## config.mk

```make
export PLATFORM = asap7
export DESIGN_NAME = debounced_pio
export DESIGN_NICKNAME = d
export VERILOG_FILES = /design/src/rtl/debounced_pio.sv
export SDC_FILE = /design/constraint.sdc
export NUM_CORES = 1
export LEC_CHECK = 0
export ABC_AREA = 1
export BUFFER_PORTS_ARGS = -buffer_cell BUFx2_ASAP7_75t_R
export CORE_MARGIN = 1.2
export CORE_UTILIZATION = 45
export CORNER = TC
export CTS_CLUSTER_DIAMETER = 50
export DETAILED_ROUTE_END_ITERATION = 8
export PLACE_DENSITY = 0.59
export SYNTH_ARGS = -nofsm -noshare
export SYNTH_HDL_FRONTEND = slang
export SYNTH_SLANG_ARGS = --single-unit
export TNS_END_PERCENT = 100
```

## constraint.sdc

```tcl
# times in ps, capacitances in fF
create_clock -name clk_clk -period 649 [get_ports clk_clk]
set_clock_uncertainty 5 [all_clocks]
set_input_delay 129.8 -clock clk_clk [delete_from_list [all_inputs] [get_ports clk_clk]]
set_output_delay 129.8 -clock clk_clk [all_outputs]
set_load 5 [all_outputs]
```

## src/rtl/debounced_pio.sv

```systemverilog
// Debounced parallel input port: 2-flop synchronisers, per-channel stability counters,
// edge capture with write-1-to-clear, interrupt mask and a 4-word register slave.
module debounced_pio #(
    parameter int unsigned     WIDTH           = 18,
    parameter int unsigned     DEBOUNCE_CYCLES = 50000,
    parameter int unsigned     EDGE_TYPE       = 2,
    parameter logic [WIDTH-1:0] IDLE_LEVEL     = '0
) (
    input  logic             clk_clk,
    input  logic             reset_reset,
    input  logic [WIDTH-1:0] in_port,
    input  logic [1:0]       address,
    input  logic             chipselect,
    input  logic             read,
    input  logic             write,
    input  logic [31:0]      writedata,
    output logic [31:0]      readdata,
    output logic             irq
);

    localparam int unsigned CNT_W = (DEBOUNCE_CYCLES > 2) ? $clog2(DEBOUNCE_CYCLES) : 1;
    localparam logic [CNT_W-1:0] CNT_LAST = CNT_W'(DEBOUNCE_CYCLES - 1);

    localparam logic [1:0] ADDR_DATA = 2'd0;
    localparam logic [1:0] ADDR_MASK = 2'd1;
    localparam logic [1:0] ADDR_EDGE = 2'd2;
    localparam logic [1:0] ADDR_RAW  = 2'd3;

    logic [WIDTH-1:0] sync_meta;
    logic [WIDTH-1:0] sync_raw;
    logic [WIDTH-1:0] debounced;
    logic [WIDTH-1:0] debounced_d;
    logic [WIDTH-1:0] irq_mask;
    logic [WIDTH-1:0] edge_capture;
    logic [CNT_W-1:0] stable_cnt [WIDTH];

    logic [CNT_W-1:0] next_cnt_c [WIDTH];
    logic [WIDTH-1:0] next_debounced_c;
    logic [WIDTH-1:0] edge_set_c;
    logic [WIDTH-1:0] edge_clear_c;
    logic [31:0]      read_mux_c;
    logic             wr_en_c;
    logic             rd_en_c;
    logic             unused_c;

    assign wr_en_c  = chipselect & write;
    assign rd_en_c  = chipselect & read;
    assign unused_c = &{1'b0, writedata};

    // A channel accepts the synchronised level only after DEBOUNCE_CYCLES consecutive mismatches.
    always_comb begin
        next_debounced_c = debounced;
        for (int i = 0; i < int'(WIDTH); i++) begin
            next_cnt_c[i] = '0;
            if (sync_raw[i] != debounced[i]) begin
                if (stable_cnt[i] == CNT_LAST) begin
                    next_debounced_c[i] = sync_raw[i];
                end else begin
                    next_cnt_c[i] = stable_cnt[i] + 1'b1;
                end
            end
        end
    end

    always_comb begin
        case (EDGE_TYPE)
            0:       edge_set_c = debounced & ~debounced_d;
            1:       edge_set_c = ~debounced & debounced_d;
            default: edge_set_c = debounced ^ debounced_d;
        endcase
    end

    always_comb begin
        edge_clear_c = '0;
        if (wr_en_c && address == ADDR_EDGE) begin
            edge_clear_c = writedata[WIDTH-1:0];
        end
    end

    always_comb begin
        case (address)
            ADDR_DATA: read_mux_c = 32'(debounced);
            ADDR_MASK: read_mux_c = 32'(irq_mask);
            ADDR_EDGE: read_mux_c = 32'(edge_capture);
            ADDR_RAW:  read_mux_c = 32'(sync_raw);
            default:   read_mux_c = '0;
        endcase
    end

    always_ff @(posedge clk_clk) begin
        if (reset_reset) begin
            sync_meta    <= IDLE_LEVEL;
            sync_raw     <= IDLE_LEVEL;
            debounced    <= IDLE_LEVEL;
            debounced_d  <= IDLE_LEVEL;
            irq_mask     <= '0;
            edge_capture <= '0;
            readdata     <= '0;
            for (int i = 0; i < int'(WIDTH); i++) begin
                stable_cnt[i] <= '0;
            end
        end else begin
            sync_meta   <= in_port;
            sync_raw    <= sync_meta;
            debounced   <= next_debounced_c;
            debounced_d <= debounced;
            for (int i = 0; i < int'(WIDTH); i++) begin
                stable_cnt[i] <= next_cnt_c[i];
            end
            // A fresh edge outranks a simultaneous clear of the same bit.
            edge_capture <= (edge_capture & ~edge_clear_c) | edge_set_c;
            if (wr_en_c && address == ADDR_MASK) begin
                irq_mask <= writedata[WIDTH-1:0];
            end
            if (rd_en_c) begin
                readdata <= read_mux_c;
            end
        end
    end

    assign irq = |(edge_capture & irq_mask);

endmodule

```

Yosys cells after proc, flatten, opt, wreduce, memory -nomap -nowiden
Memory sizes are Yosys's and may differ from the RTL's.
Cells that the tools add are included.
{"block": "totals", "register_bits": 140, "latchBits": 0, "ramBits": 288, "mem_bits_ro": 0, "in_bits": 57, "output_inout_bits": 33, "elab_cells": 188, "mem_count": 1}
{"memory": "stable_cnt", "words": 18, "width": 16, "rd": 18, "rd_ports_with_merged_regs": 0, "wr": 18, "line_no": "35", "source": "logic [CNT_W-1:0] stable_cnt [WIDTH];"}
{"block": "op_classes", "add_sub_neg": 18, "n_mul": 0, "n_div": 0, "n_lt_le_gt_ge": 0, "n_eq_ne": 39, "n_shift": 0, "mux": 59, "bitwise": 25, "n_reduce_logical": 22}
{"operator": "2-to-1 mux 16 bit", "n": 54}
{"operator": "adder 16 x 1 -> 16 bit, second input constant", "n": 18}
{"operator": "== test 16 bit, second input constant", "n": 18}
{"operator": "case mux 32 bit (4 select lines)", "n": 1}
{"operator": "bitwise AND 18 bit", "n": 2}
{"operator": "AND reduction 2 bit", "n": 18}
{"operator": "2-to-1 mux 18 bit", "n": 1}
{"operator": "inequality test 1 bit", "n": 18}
{"operator": "NOT 18 bit", "n": 1}
{"operator": "OR 1 bit", "n": 18}
{"operator": "OR 18 bit", "n": 1}
{"operator": "OR reduction 18 bit", "n": 1}
{"operator": "bitwise XOR 18 bit", "n": 1}
{"operator": "== test 2 bit, second input constant", "n": 2}
{"operator": "2-to-1 mux 1 bit", "n": 3}
{"operator": "bitwise AND 1 bit", "n": 2}
{"operator": "== test 2 x 1 -> 1 bit, second input constant", "n": 1}
{"operator": "logical AND 1 bit", "n": 2}
{"operator": "zero test 2 bit", "n": 1}

Depth between registers and ports, before layout
Gate-level depths: netlist (run 1).
{"block": "depth", "ltp_word": 6, "depth_mapped": 9, "mapped_depth_nobuf": 8}

Worst setup path before layout (run 1)
Ideal clock, no wire load.
{"block": "synth_path", "path_kind": "in2reg", "start": "input port reset_reset", "end": "memory stable_cnt[9][12] (netlist name)", "setup_time_ps": 20.7, "arrival_time_ps": 299.0, "required_time_ps": 623.3, "slack_ps": 324.3, "stages": 8, "path_buffers": 3, "path_cell_list": "BUFx6f INVx4 BUFx12f OA21x2 OA21x2 OAI21x1 BUFx12f AOI21x1"}
{"item": "from (decl)", "line_no": "10", "source": "input logic reset_reset,"}
{"item": "to (decl)", "line_no": "35"}

Worst setup path in the final report (run 1)
{"block": "layout_path", "start": "register irq_mask[8]", "end": "output port irq"}
{"block": "layout_between", "elab_chain_len": 2}
{"item": "from (decl)", "line_no": "33", "source": "logic [WIDTH-1:0] irq_mask;"}
{"item": "from (signal assigned)", "line_no": "113", "source": "irq_mask <= writedata[WIDTH-1:0];"}
{"item": "bitwise AND 18 bit", "line_no": "121", "source": "assign irq = |(edge_capture & irq_mask);"}
{"item": "OR reduction 18 bit", "line_no": "121"}
{"item": "to (decl)", "line_no": "18", "source": "output logic irq"}
Every way passes these cells.

==> key figures, run 1 <==
Route
  • Drt first pass iters: 4
  • Routed wl M3: 2.451 mm
  • Drt drc: 0
  • Vias/cell: 6.542
  • Starting DRT DRC Count: 298
  • WL M2: 2.195 mm
  • Drt wl/cell: 1.825 um
  • Post-route ant nets: 0
  • M4 wire len: 257 um
  • Routed vias: 18,140
  • DRT Wirelength: 5.060 mm

Finish
  • Area of the multi-input gates: 179.5 um2
  • Layout Nets: 2,566
  • ANT cells: 0
  • Commonest non-fill, non-tap cells in the layout: 534 x NOR2x1, 414 x DFFHQNx1, 299 x NAND2x1
  • Register area: 120.7 um2
  • Commonest non-fill, non-tap cell in the layout: NOR2x1
  • Non-Filler Instances: 2,773
  • Area Growth Syn to Fin: 5.012%
  • Fraction of layout cells with a size suffix above 1: 0.1919
  • FILL cells: 3,577
  • Finished Cell Area: 336.0 um2

GRT
  • Total grt overflow: 0
  • Total GRT Usage: 0.07245
  • Vias in the first global route: 17,730
  • Largest net degree at the start of global routing: 73
  • First-pass GRT wire length: 8.316 mm

Die
  • Effective utilization at floorplan: 0.4543
  • Vert. Die Dim: 29.07 um
  • Die X: 29.07 um
  • Core Region: 704.4 um2
  • IO Pins: 90
  • Core Rows: 98
  • Die footprint: 844.8 um2

Placed design
  • Post-placement cell count: 2,728
  • Final HPWL DP: 3.690 mm
  • Area after DPL: 325.3 um2
  • Port Buffers: 61
  • GP Congestion: 0.5431

Logic synthesis
  • Netlist cell types: 38
  • Synth Warn #: 1
  • Synth Flop Type: DFFHQNx1
  • Share of synthesized flip-flops with an asynchronous set or reset: 0
  • Share of the synthesized area in the top cell type: 0.3773
  • Cell Area, Synth: 320.0 um2
  • Syn Area/Cell: 0.1287 um2
  • Top cells by area, synth: DFFHQNx1 38%, NOR2x1 15%, NAND2x1 8.2%
  • Leading area contributor after synthesis: DFFHQNx1
  • Synth Instances: 2,486
  • FF+latch count, synth: 414
  • Seq/Total Area, Yosys: 0.3773

Clock network
  • Clk slew on worst S/H paths: 18 ps
  • Clk root buf: BUFx8
  • # H-tree levels: 1
  • Post-CTS Hold Buffers: 0
  • Post-cts sizing count: 0
  • Clock sinks: 414
  • TritonCTS Buffers: 25
  • Postcts setup bufs: 0
  • Skew-Pair Late Insertion Delay: 98 ps
  • CTS tree: built
  • Max Root-Sink Buffers: 3

Setup path
  • RR Endpoint: stable_cnt[9][9]$_SDFF_PP0_
  • R2R Setup Slk: 333 ps
  • Arrival time at the worst endpoint: 287 ps
  • CP max stage delay: 64 ps
  • Reg2Reg Depth: 6
  • Slowest cell on crit path: DFFHQNx1
  • Setup crit end kind: output pin
  • Worst Setup Start Kind: flip-flop
  • Crit path buf inv count: 1
  • Worst-path cell chain: NOR2x1 -> OR4x1 -> NOR2x1 -> NAND3x1 -> BUFx2
  • RR Startpoint: stable_cnt[9][0]$_SDFF_PP0_
  • Critical path depth in cells: 5
  • Maximum fanout along the worst path: 3
  • Worst Path Required: 514 ps
  • Crit path kind: reg -> out
  • Crit path top cell by count: NOR2x1
  • CP top delay family: simple AND/OR/NAND/NOR gates

Timing
  • Worst slew pin tran: 208.9 ps
  • Final setup fails: 0
  • Worst slew margin relative to its limit: 0.3472
  • Hold slack: 34.85 ps
  • Max frequency: 2.372 GHz
  • Slew Limit Fails: 0
  • Crit path time final: 421.5 ps
  • RSZ-0062 raised after global routing: no
  • Final Hold Fails: 0
  • Setup_tns: 0 ps
  • Fin crit share: 0.6495

Hold path
  • Hold Crit Class: reg -> reg
  • Hold Path Stages: 1
  • Hold Crit Start: sync_meta[1]$_SDFF_PP0_
  • WHS Endpoint: sync_raw[1]$_SDFF_PP0_

Flow run
  • Max-cap check violation count: 0

Pwr
  • Total power: 1433 uW
  • Static leakage power: 0.2803 uW
  • Power Density: 4265 nW/um2
  • VDD IR-drop max: 2.599 mV

Run status
  • Status: finished, final reports clean
==> worst max-delay path by stage <==
stage / start / to / slack (ps)
floorplan: reset_reset / stable_cnt[9][12]$_SDFF_PP0_ / 324
global placement: address[0] / edge_capture[2]$_SDFF_PP0_ / 216
detailed placement: address[0] / edge_capture[3]$_SDFF_PP0_ / 216
CTS: irq_mask[8]$_SDFFE_PP0P_ / irq / 222
global route: irq_mask[8]$_SDFFE_PP0P_ / irq / 216
finish: irq_mask[8]$_SDFFE_PP0P_ / irq / 227
==> logic make-up after synthesis <==
logic type,Yosys count,share of synthesized area
AO/OA/AOI/OAI,371,0.1302
buffers and inverters,363,0.06165
XOR/XNOR,155,0.07768
flip-flops,414,0.3773
AND/OR/NAND/NOR,1182,0.3531
other,1,0.0001367
==> layout make-up <==
class	instances	area share
clock inverter	9	0.002473
multi-input combinational	1708	0.5342
inverter	282	0.03692
sequential	414	0.3592
clock buffer	36	0.02959
tie	14	0.001822
tap	246	0.02135
timing repair buffer	64	0.01440
==> synth_stat cells (2+ instances only) <==
cell type and n:
NOR2x1 534, OA211x2 19, DFFHQNx1 414, BUFx3 8
AND4x1 18, BUFx6f 11, BUFx4f 2, BUFx2 57
INVx2 2, NOR3x1 27, AO31x2 6, XNOR2x2 58
AND3x1 75, BUFx12f 2, OR2x2 7, OAI21x1 85
AOI21x1 117, OR3x1 22, OR4x1 8, NOR3x2 2
AO21x1 74, NAND3x1 73, NOR2x2 11, OA21x2 52
NAND2x1 299, NAND2x2 11, XOR2x2 97, INVx1 279
OA22x2 15, AND2x2 93
==> report_power, final <==
group / internal, uW / switching [uW]
sequential: 764 / 6.00
combinational: 19.5 / 35.8
clock: 329 / 278
==> routing by layer <==
layer	part of all wire	track usage	up-vias
M7	0	0	-
M6	0	0	0
M5	0.031	0.01378	0
M4	0.051	0.01625	105
M3	0.48	0.1506	368
M2	0.43	0.1710	9862
M1	-	-	7807
==> per-stage QoR <==
stage                 util  setup slack (ps)
detailed placement  0.4618             215.5
finish              0.4770             227.5
CTS                 0.4770             222.3
global route        0.4770             215.7
global placement    0.4618             215.8
floorplan                -             324.3
==> state kept, by name, summed over array words and instances (netlist names) <==
signal	flops
debounced	18
debounced_d	18
edge_capture	18
irq_mask	18
readdata	18
stable_cnt	288
sync_meta	18
sync_raw	18
Power figures use the tool's default switching activity.
==> run 2, diff against run 1 <==
- PLACE_DENSITY: 0.59 -> 0.62
- clock period: 649 -> 340 ps (I/O delays scaled with it)
==> run 2 against run 1 <==
  * The run now ends with negative setup slack unresolved
  * Register-to-register slack got worse by 290 ps
  * Hold slack got worse by 28 ps
  * Non-clock buffer count increased by 71
  * Final cell count grew 2.5%
  * Sequential power up 91%
  * Largest cell class unchanged
  * Largest power group unchanged
  * Highest routed layer unchanged
==> key figures, run 2 (synthesis results as in run 1) <==
Setup path
  • Worst Path Required: 267 ps (was 514 ps)
  • Maximum fanout along the worst path: 3 (unchanged)
  • Arrival time at the worst endpoint: 279 ps (was 287 ps)
  • Crit path kind: reg -> out (unchanged)
  • Setup crit end kind: output pin (unchanged)
  • Worst Setup Start Kind: flip-flop (unchanged)

Timing
  • Setup_tns: -12.09 ps (was 0 ps)
  • Final Hold Fails: 0 (unchanged)
  • Crit path time final: 352.1 ps
  • Slew Limit Fails: 0 (unchanged)
  • Fin crit share: 1.036
  • Max frequency: 2.840 GHz
  • RSZ-0062 raised after global routing: yes (was no)
  • Final setup fails: 1 (was 0)
  • Setup ws final: -12.09 ps (was 227.5 ps)
  • Worst slew pin tran: 175.0 ps (was 208.9 ps)
  • Worst slew margin relative to its limit: 0.4530 (was 0.3472)

Finish
  • Area Growth Syn to Fin: 6.720% (was 5.012%)
  • FILL cells: 3,570 (was 3,577)
  • Layout Nets: 2,636 (was 2,566)
  • Register area: 120.7 um2 (unchanged)
  • ANT cells: 0 (unchanged)
  • Register bank with the most flops: stable_cnt (unchanged)
  • Commonest non-fill, non-tap cells in the layout: 534 x NOR2x1, 414 x DFFHQNx1, 299 x NAND2x1 (unchanged)
  • Area of the multi-input gates: 179.5 um2 (unchanged)
  • Max FFs per register: 288 (unchanged)
  • Finished Cell Area: 341.5 um2 (was 336.0 um2)
  • Final Util: 0.4848 (was 0.4770)
  • Commonest non-fill, non-tap cell in the layout: NOR2x1 (unchanged)
  • Fraction of layout cells with a size suffix above 1: 0.2134 (was 0.1919)

Route
  • Post-route ant nets: 0 (unchanged)
  • Routed vias: 18,610 (was 18,140)
  • Routed wl M3: 2.462 mm (was 2.451 mm)
  • Vias/cell: 6.548 (was 6.542)
  • Drt wl/cell: 1.782 um (was 1.825 um)
  • WL M2: 2.210 mm (was 2.195 mm)
  • Starting DRT DRC Count: 336 (was 298)
  • Drt first pass iters: 4 (unchanged)
  • M4 wire len: 242 um (was 257 um)
  • DRT Wirelength: 5.064 mm (was 5.060 mm)
  • Drt drc: 0 (unchanged)

Placed design
  • Final HPWL DP: 3.770 mm (was 3.690 mm)
  • Port Buffers: 61 (unchanged)
  • Pre-CTS setup slack: 30.08 ps (was 215.5 ps)
  • GP Congestion: 0.5462 (was 0.5431)
  • Area after DPL: 327.4 um2 (was 325.3 um2)

Clock network
  • Clk slew on worst S/H paths: 16 ps (was 18 ps)
  • Clock sinks: 414 (unchanged)
  • Clk root buf: BUFx8 (unchanged)
  • TritonCTS Buffers: 24 (was 25)
  • Skew-Pair Late Insertion Delay: 97 ps (was 98 ps)
  • Max Root-Sink Buffers: 3 (unchanged)
  • # H-tree levels: 1 (unchanged)
  • CTS tree: built (unchanged)

Die
  • Vert. Die Dim: 29.07 um (unchanged)
  • IO Pins: 90 (unchanged)
  • Core Region: 704.4 um2 (unchanged)
  • Core Rows: 98 (unchanged)
  • Die X: 29.07 um (unchanged)
  • Effective utilization at floorplan: 0.4543 (unchanged)
  • Die footprint: 844.8 um2 (unchanged)

Run status
  • Status: finished with violations (was finished, final reports clean)
  • Failing checks: negative setup slack

GRT
  • Vias in the first global route: 18,170 (was 17,730)
  • First-pass GRT wire length: 8.329 mm (was 8.316 mm)
  • Largest net degree at the start of global routing: 72 (was 73)
  • Total GRT Usage: 0.07231 (was 0.07245)
  • Total grt overflow: 0 (unchanged)

Pwr
  • VDD IR-drop max: 6.826 mV (was 2.599 mV)
  • Power Density: 7943 nW/um2 (was 4265 nW/um2)
  • Static leakage power: 0.2874 uW (was 0.2803 uW)

Flow run
  • Max-cap check violation count: 0 (unchanged)

Hold path
  • Hold Crit Class: in -> reg (was reg -> reg)
==> run 2: cell count changes in the layout (fill, tap and decap cells not counted) <==
cell	previous run	this run
BUFx4f	4	3
BUFx10	5	6
BUFx2	60	104
INVx6	2	0
BUFx6f	2	5
BUFx24	2	1
BUFx3	2	27
INVx5	3	2
CKINVDCx8	0	1
==> run 2: final timing paths <==
kind	startpoint	endpoint	slack [ps]	cells after the start
min	in_port[14]	sync_meta[14]$_SDFF_PP0_	6	3
max reg2reg	stable_cnt[10][0]$_SDFF_PP0_	stable_cnt[10][13]$_SDFF_PP0_	40	4
max	edge_capture[9]$_SDFF_PP0_	irq	-12	5
min reg2reg	sync_meta[2]$_SDFF_PP0_	sync_raw[2]$_SDFF_PP0_	35	1
==> run 2: per-layer routing <==
layer | track usage | share of wire
M7 | 0 | 0
M6 | 0 | 0
M5 | 0.01350 | 0.029
M4 | 0.01241 | 0.048
M3 | 0.1516 | 0.49
M2 | 0.1728 | 0.44
==> run 2: repair_timing <==
action	CTS	global route
endpoints found under the hold margin	53	4
pin swaps	2	1
resized for setup	1	0
hold buffers	41	3
endpoints found under the setup margin	1	1
setup buffers	5	0
==> run 2: area by class of cell <==
type | instances | area share
multi-input cells | 1708 | 0.5256
flip-flops and latches | 414 | 0.3535
inverters | 282 | 0.03633
repair buffers | 135 | 0.03104
clock buffers | 36 | 0.02831
well taps | 246 | 0.02101
clock inverters | 7 | 0.002391
tie cells | 14 | 0.001793
==> run 2: report_power, final <==
group          total [uW]  internal, uW  switching, uW
Sequential           1470          1460           11.3
Clock                1130           606            519
Combinational         120          47.0           72.6
==> run 2: per-stage QoR <==
stage          std cells  total power (uW)  hold slack (ps)
2_1_floorplan       2499              1607            43.81
3_3_place_gp        2750              1629            44.02
3_5_place_dp        2750              1630            44.08
4_1_cts             2839              2739          0.02955
5_1_grt             2842              2780           0.5691
6_report            2842              2713            6.410
==> run 2: critical path, cell delays in order, from the launching register on <==
cell	delay, ps
DFFHQNx1	62
NOR2x1	18
OR4x1	45
NOR2x1	16
NAND3x1	14
BUFx3	27
==> run 3, diff against run 2 <==
- GPL_TIMING_DRIVEN: default -> 0
- PLACE_DENSITY: 0.62 -> 0.59
- clock period: 340 -> 450 ps (I/O delays scaled with it)
==> run 3 against run 2 <==
  * The flow now finishes without violations
  * Hold slack improved by 1.4 ps
  * Flip-flop and latch count is the same
  * Die area unchanged
  * Clock power decreased by 20%
  * Final area up 0.47%
  * Sequential share of layout area fell by 0.16 points
  * Via count up 0.67%
  * Register-to-register slack gained 120 ps
  * Clock-buffer cell count rose by 2
  * Core utilization is 0.23 points higher
  * Non-clock buffer count is 5 higher
  * Critical path type unchanged
==> key figures, run 3 (synthesis results as in run 1) <==
Flow run
  • Max-cap check violation count: 0 (unchanged)

Timing
  • Final Hold Fails: 0 (unchanged)
  • Fin crit share: 0.8487
  • Crit path time final: 381.9 ps
  • Worst slew pin tran: 84.42 ps (was 175.0 ps)
  • Final setup fails: 0 (was 1)
  • Setup_tns: 0 ps (was -12.09 ps)
  • Slew Limit Fails: 0 (unchanged)
  • Max frequency: 2.618 GHz
  • Worst slew margin relative to its limit: 0.7362 (was 0.4530)
  • RSZ-0062 raised after global routing: no (was yes)
  • Hold slack: 7.774 ps (was 6.410 ps)

Route
  • Starting DRT DRC Count: 342 (was 336)
  • Drt wl/cell: 1.924 um (was 1.782 um)
  • Vias/cell: 6.580 (was 6.548)
  • Drt drc: 0 (unchanged)
  • Post-route ant nets: 0 (unchanged)
  • Drt first pass iters: 6 (was 4)
  • DRT Wirelength: 5.478 mm (was 5.064 mm)
  • Routed vias: 18,730 (was 18,610)

Setup path
  • Crit path kind: reg -> out (unchanged)
  • Worst-path cell chain: NOR2x1 -> OR4x1 -> NOR2x1 -> NAND3x1 -> BUFx2 (was NOR2x1 -> OR4x1 -> NOR2x1 -> NAND3x1 -> BUFx3)
  • CP max stage delay: 65 ps (was 62 ps)
  • Worst Path Required: 355 ps (was 267 ps)
  • Slowest cell on crit path: DFFHQNx1 (unchanged)
  • Crit path top cell by count: NOR2x1 (unchanged)
  • Setup crit end kind: output pin (unchanged)
  • Worst Setup Start Kind: flip-flop (unchanged)
  • Maximum fanout along the worst path: 3 (unchanged)
  • Arrival time at the worst endpoint: 287 ps (was 279 ps)

Pwr
  • Pint: 1636 uW (was 2109 uW)
  • Register share of total power: 0.528 (was 0.541)
  • Static leakage power: 0.2936 uW (was 0.2874 uW)
  • Clock power frac: 0.428 (was 0.415)
  • Power Density: 6125 nW/um2 (was 7943 nW/um2)
  • VDD IR-drop max: 4.432 mV (was 6.826 mV)
  • Switch share: 0.2212 (was 0.2224)
  • Comb pwr share: 0.043 (was 0.044)
  • NetSw: 464.8 uW (was 603.4 uW)

Clock network
  • Clock sinks: 414 (unchanged)
  • Postcts setup bufs: 0 (was 5)
  • Clk root buf: BUFx8 (unchanged)
  • TritonCTS Buffers: 25 (was 24)
  • CTS tree: built (unchanged)
  • Post-cts sizing count: 0 (was 1)
  • Skew-Pair Late Insertion Delay: 97 ps (about the same)
  • Clk slew on worst S/H paths: 18 ps (was 16 ps)
  • Max Root-Sink Buffers: 3 (unchanged)
  • Post-CTS Hold Buffers: 0 (was 41)
  • # H-tree levels: 1 (unchanged)

Finish
  • Commonest non-fill, non-tap cells in the layout: 534 x NOR2x1, 414 x DFFHQNx1, 299 x NAND2x1 (unchanged)
  • Register area: 120.7 um2 (unchanged)
  • ANT cells: 0 (unchanged)
  • Fraction of layout cells with a size suffix above 1: 0.2149 (was 0.2134)
  • Max FFs per register: 288 (unchanged)
  • Layout Nets: 2,642 (was 2,636)
  • Commonest non-fill, non-tap cell in the layout: NOR2x1 (unchanged)
  • Area of the multi-input gates: 179.5 um2 (unchanged)
  • FILL cells: 3,582 (was 3,570)
  • Register bank with the most flops: stable_cnt (unchanged)
  • Area Growth Syn to Fin: 7.217% (was 6.720%)

Die
  • Effective utilization at floorplan: 0.4543 (unchanged)
  • Core Region: 704.4 um2 (unchanged)
  • Vert. Die Dim: 29.07 um (unchanged)
  • Core Rows: 98 (unchanged)
  • IO Pins: 90 (unchanged)
  • Die footprint: 844.8 um2 (unchanged)
  • Die X: 29.07 um (unchanged)

GRT
  • First-pass GRT wire length: 8.837 mm (was 8.329 mm)
  • Total GRT Usage: 0.07867 (was 0.07231)
  • Largest net degree at the start of global routing: 24 (was 72)
  • Vias in the first global route: 18,060 (was 18,170)
  • Total grt overflow: 0 (unchanged)

Placed design
  • Final HPWL DP: 4.129 mm (was 3.770 mm)
  • GP Congestion: 0.5452 (was 0.5462)
  • Port Buffers: 59 (was 61)

Hold path
  • Hold Crit Class: in -> reg (unchanged)

Run status
  • Status: finished, final reports clean (was finished with violations)
[run 3: cell types whose count changed in the layout (fill, tap and decap cells not counted), sizes merged]
| cell | delta |
|---|---|
| INV | -1 |
| BUF | +7 |
| CKINVDC | -1 |
[run 3: area by class of cell]
class / count / share of cell area
inverters: 282 / 0.03616
tie cells: 14 / 0.001785
repair buffers: 59 / 0.01254
well taps: 246 / 0.02091
clock inverters: 5 / 0.001487
multi-input cells: 1708 / 0.5232
plain buffers: 81 / 0.02133
clock buffers: 38 / 0.03072
flip-flops and latches: 414 / 0.3519
[run 3: power by group through the flow]
stage	clock network (uW)	logic, uW	registers [uW]
floorplan	0	68.3	1150
global placement	0	91.2	1150
detailed placement	0	91.3	1150
CTS	917	91.6	1110
global route	948	95.5	1110
finish	900	90.7	1110
[run 3: worst paths after layout]
| path | from | to | slack [ps] | depth (start not counted) |
|---|---|---|---|---|
| setup / recovery | irq_mask[17]$_SDFFE_PP0P_ | irq | 68 | 5 |
| hold / removal | in_port[10] | sync_meta[10]$_SDFF_PP0_ | 8 | 2 |
| setup reg to reg | stable_cnt[11][8]$_SDFF_PP0_ | stable_cnt[11][4]$_SDFF_PP0_ | 163 | 7 |
| hold reg to reg | sync_meta[1]$_SDFF_PP0_ | sync_raw[1]$_SDFF_PP0_ | 37 | 1 |
[run 3: critical path, delay by kind of cell (launching register included)]
kind	cells	cell delay (ps)
buffers and inverters	1	32
AND/OR/NAND/NOR	4	94
flip-flops	1	65
[run 3: through the flow]
step                power, uW  utilization  area (um2)  instances  setup WS [ps]
finish                   2101       0.4871       343.1       2847          68.08
global placement         1239       0.4714       332.0       2804          109.3
detailed placement       1239       0.4714       332.0       2804          110.9
global route             2152       0.4871       343.1       2847          56.62
floorplan                1214            -       320.6       2499          165.1
CTS                      2120       0.4871       343.1       2847          64.14
[run 3: per-layer routing]
layer  vias to the layer above  routed length, um  track usage  share of wire
M4                         111                314      0.01752          0.057
M2                       10200               2331       0.1868           0.43
M1                        7957                  -            -              -
M7                           -                  0            0              0
M5                           2                188      0.01643          0.034
M6                           0                  0            0              0
M3                         459               2643       0.1616           0.48
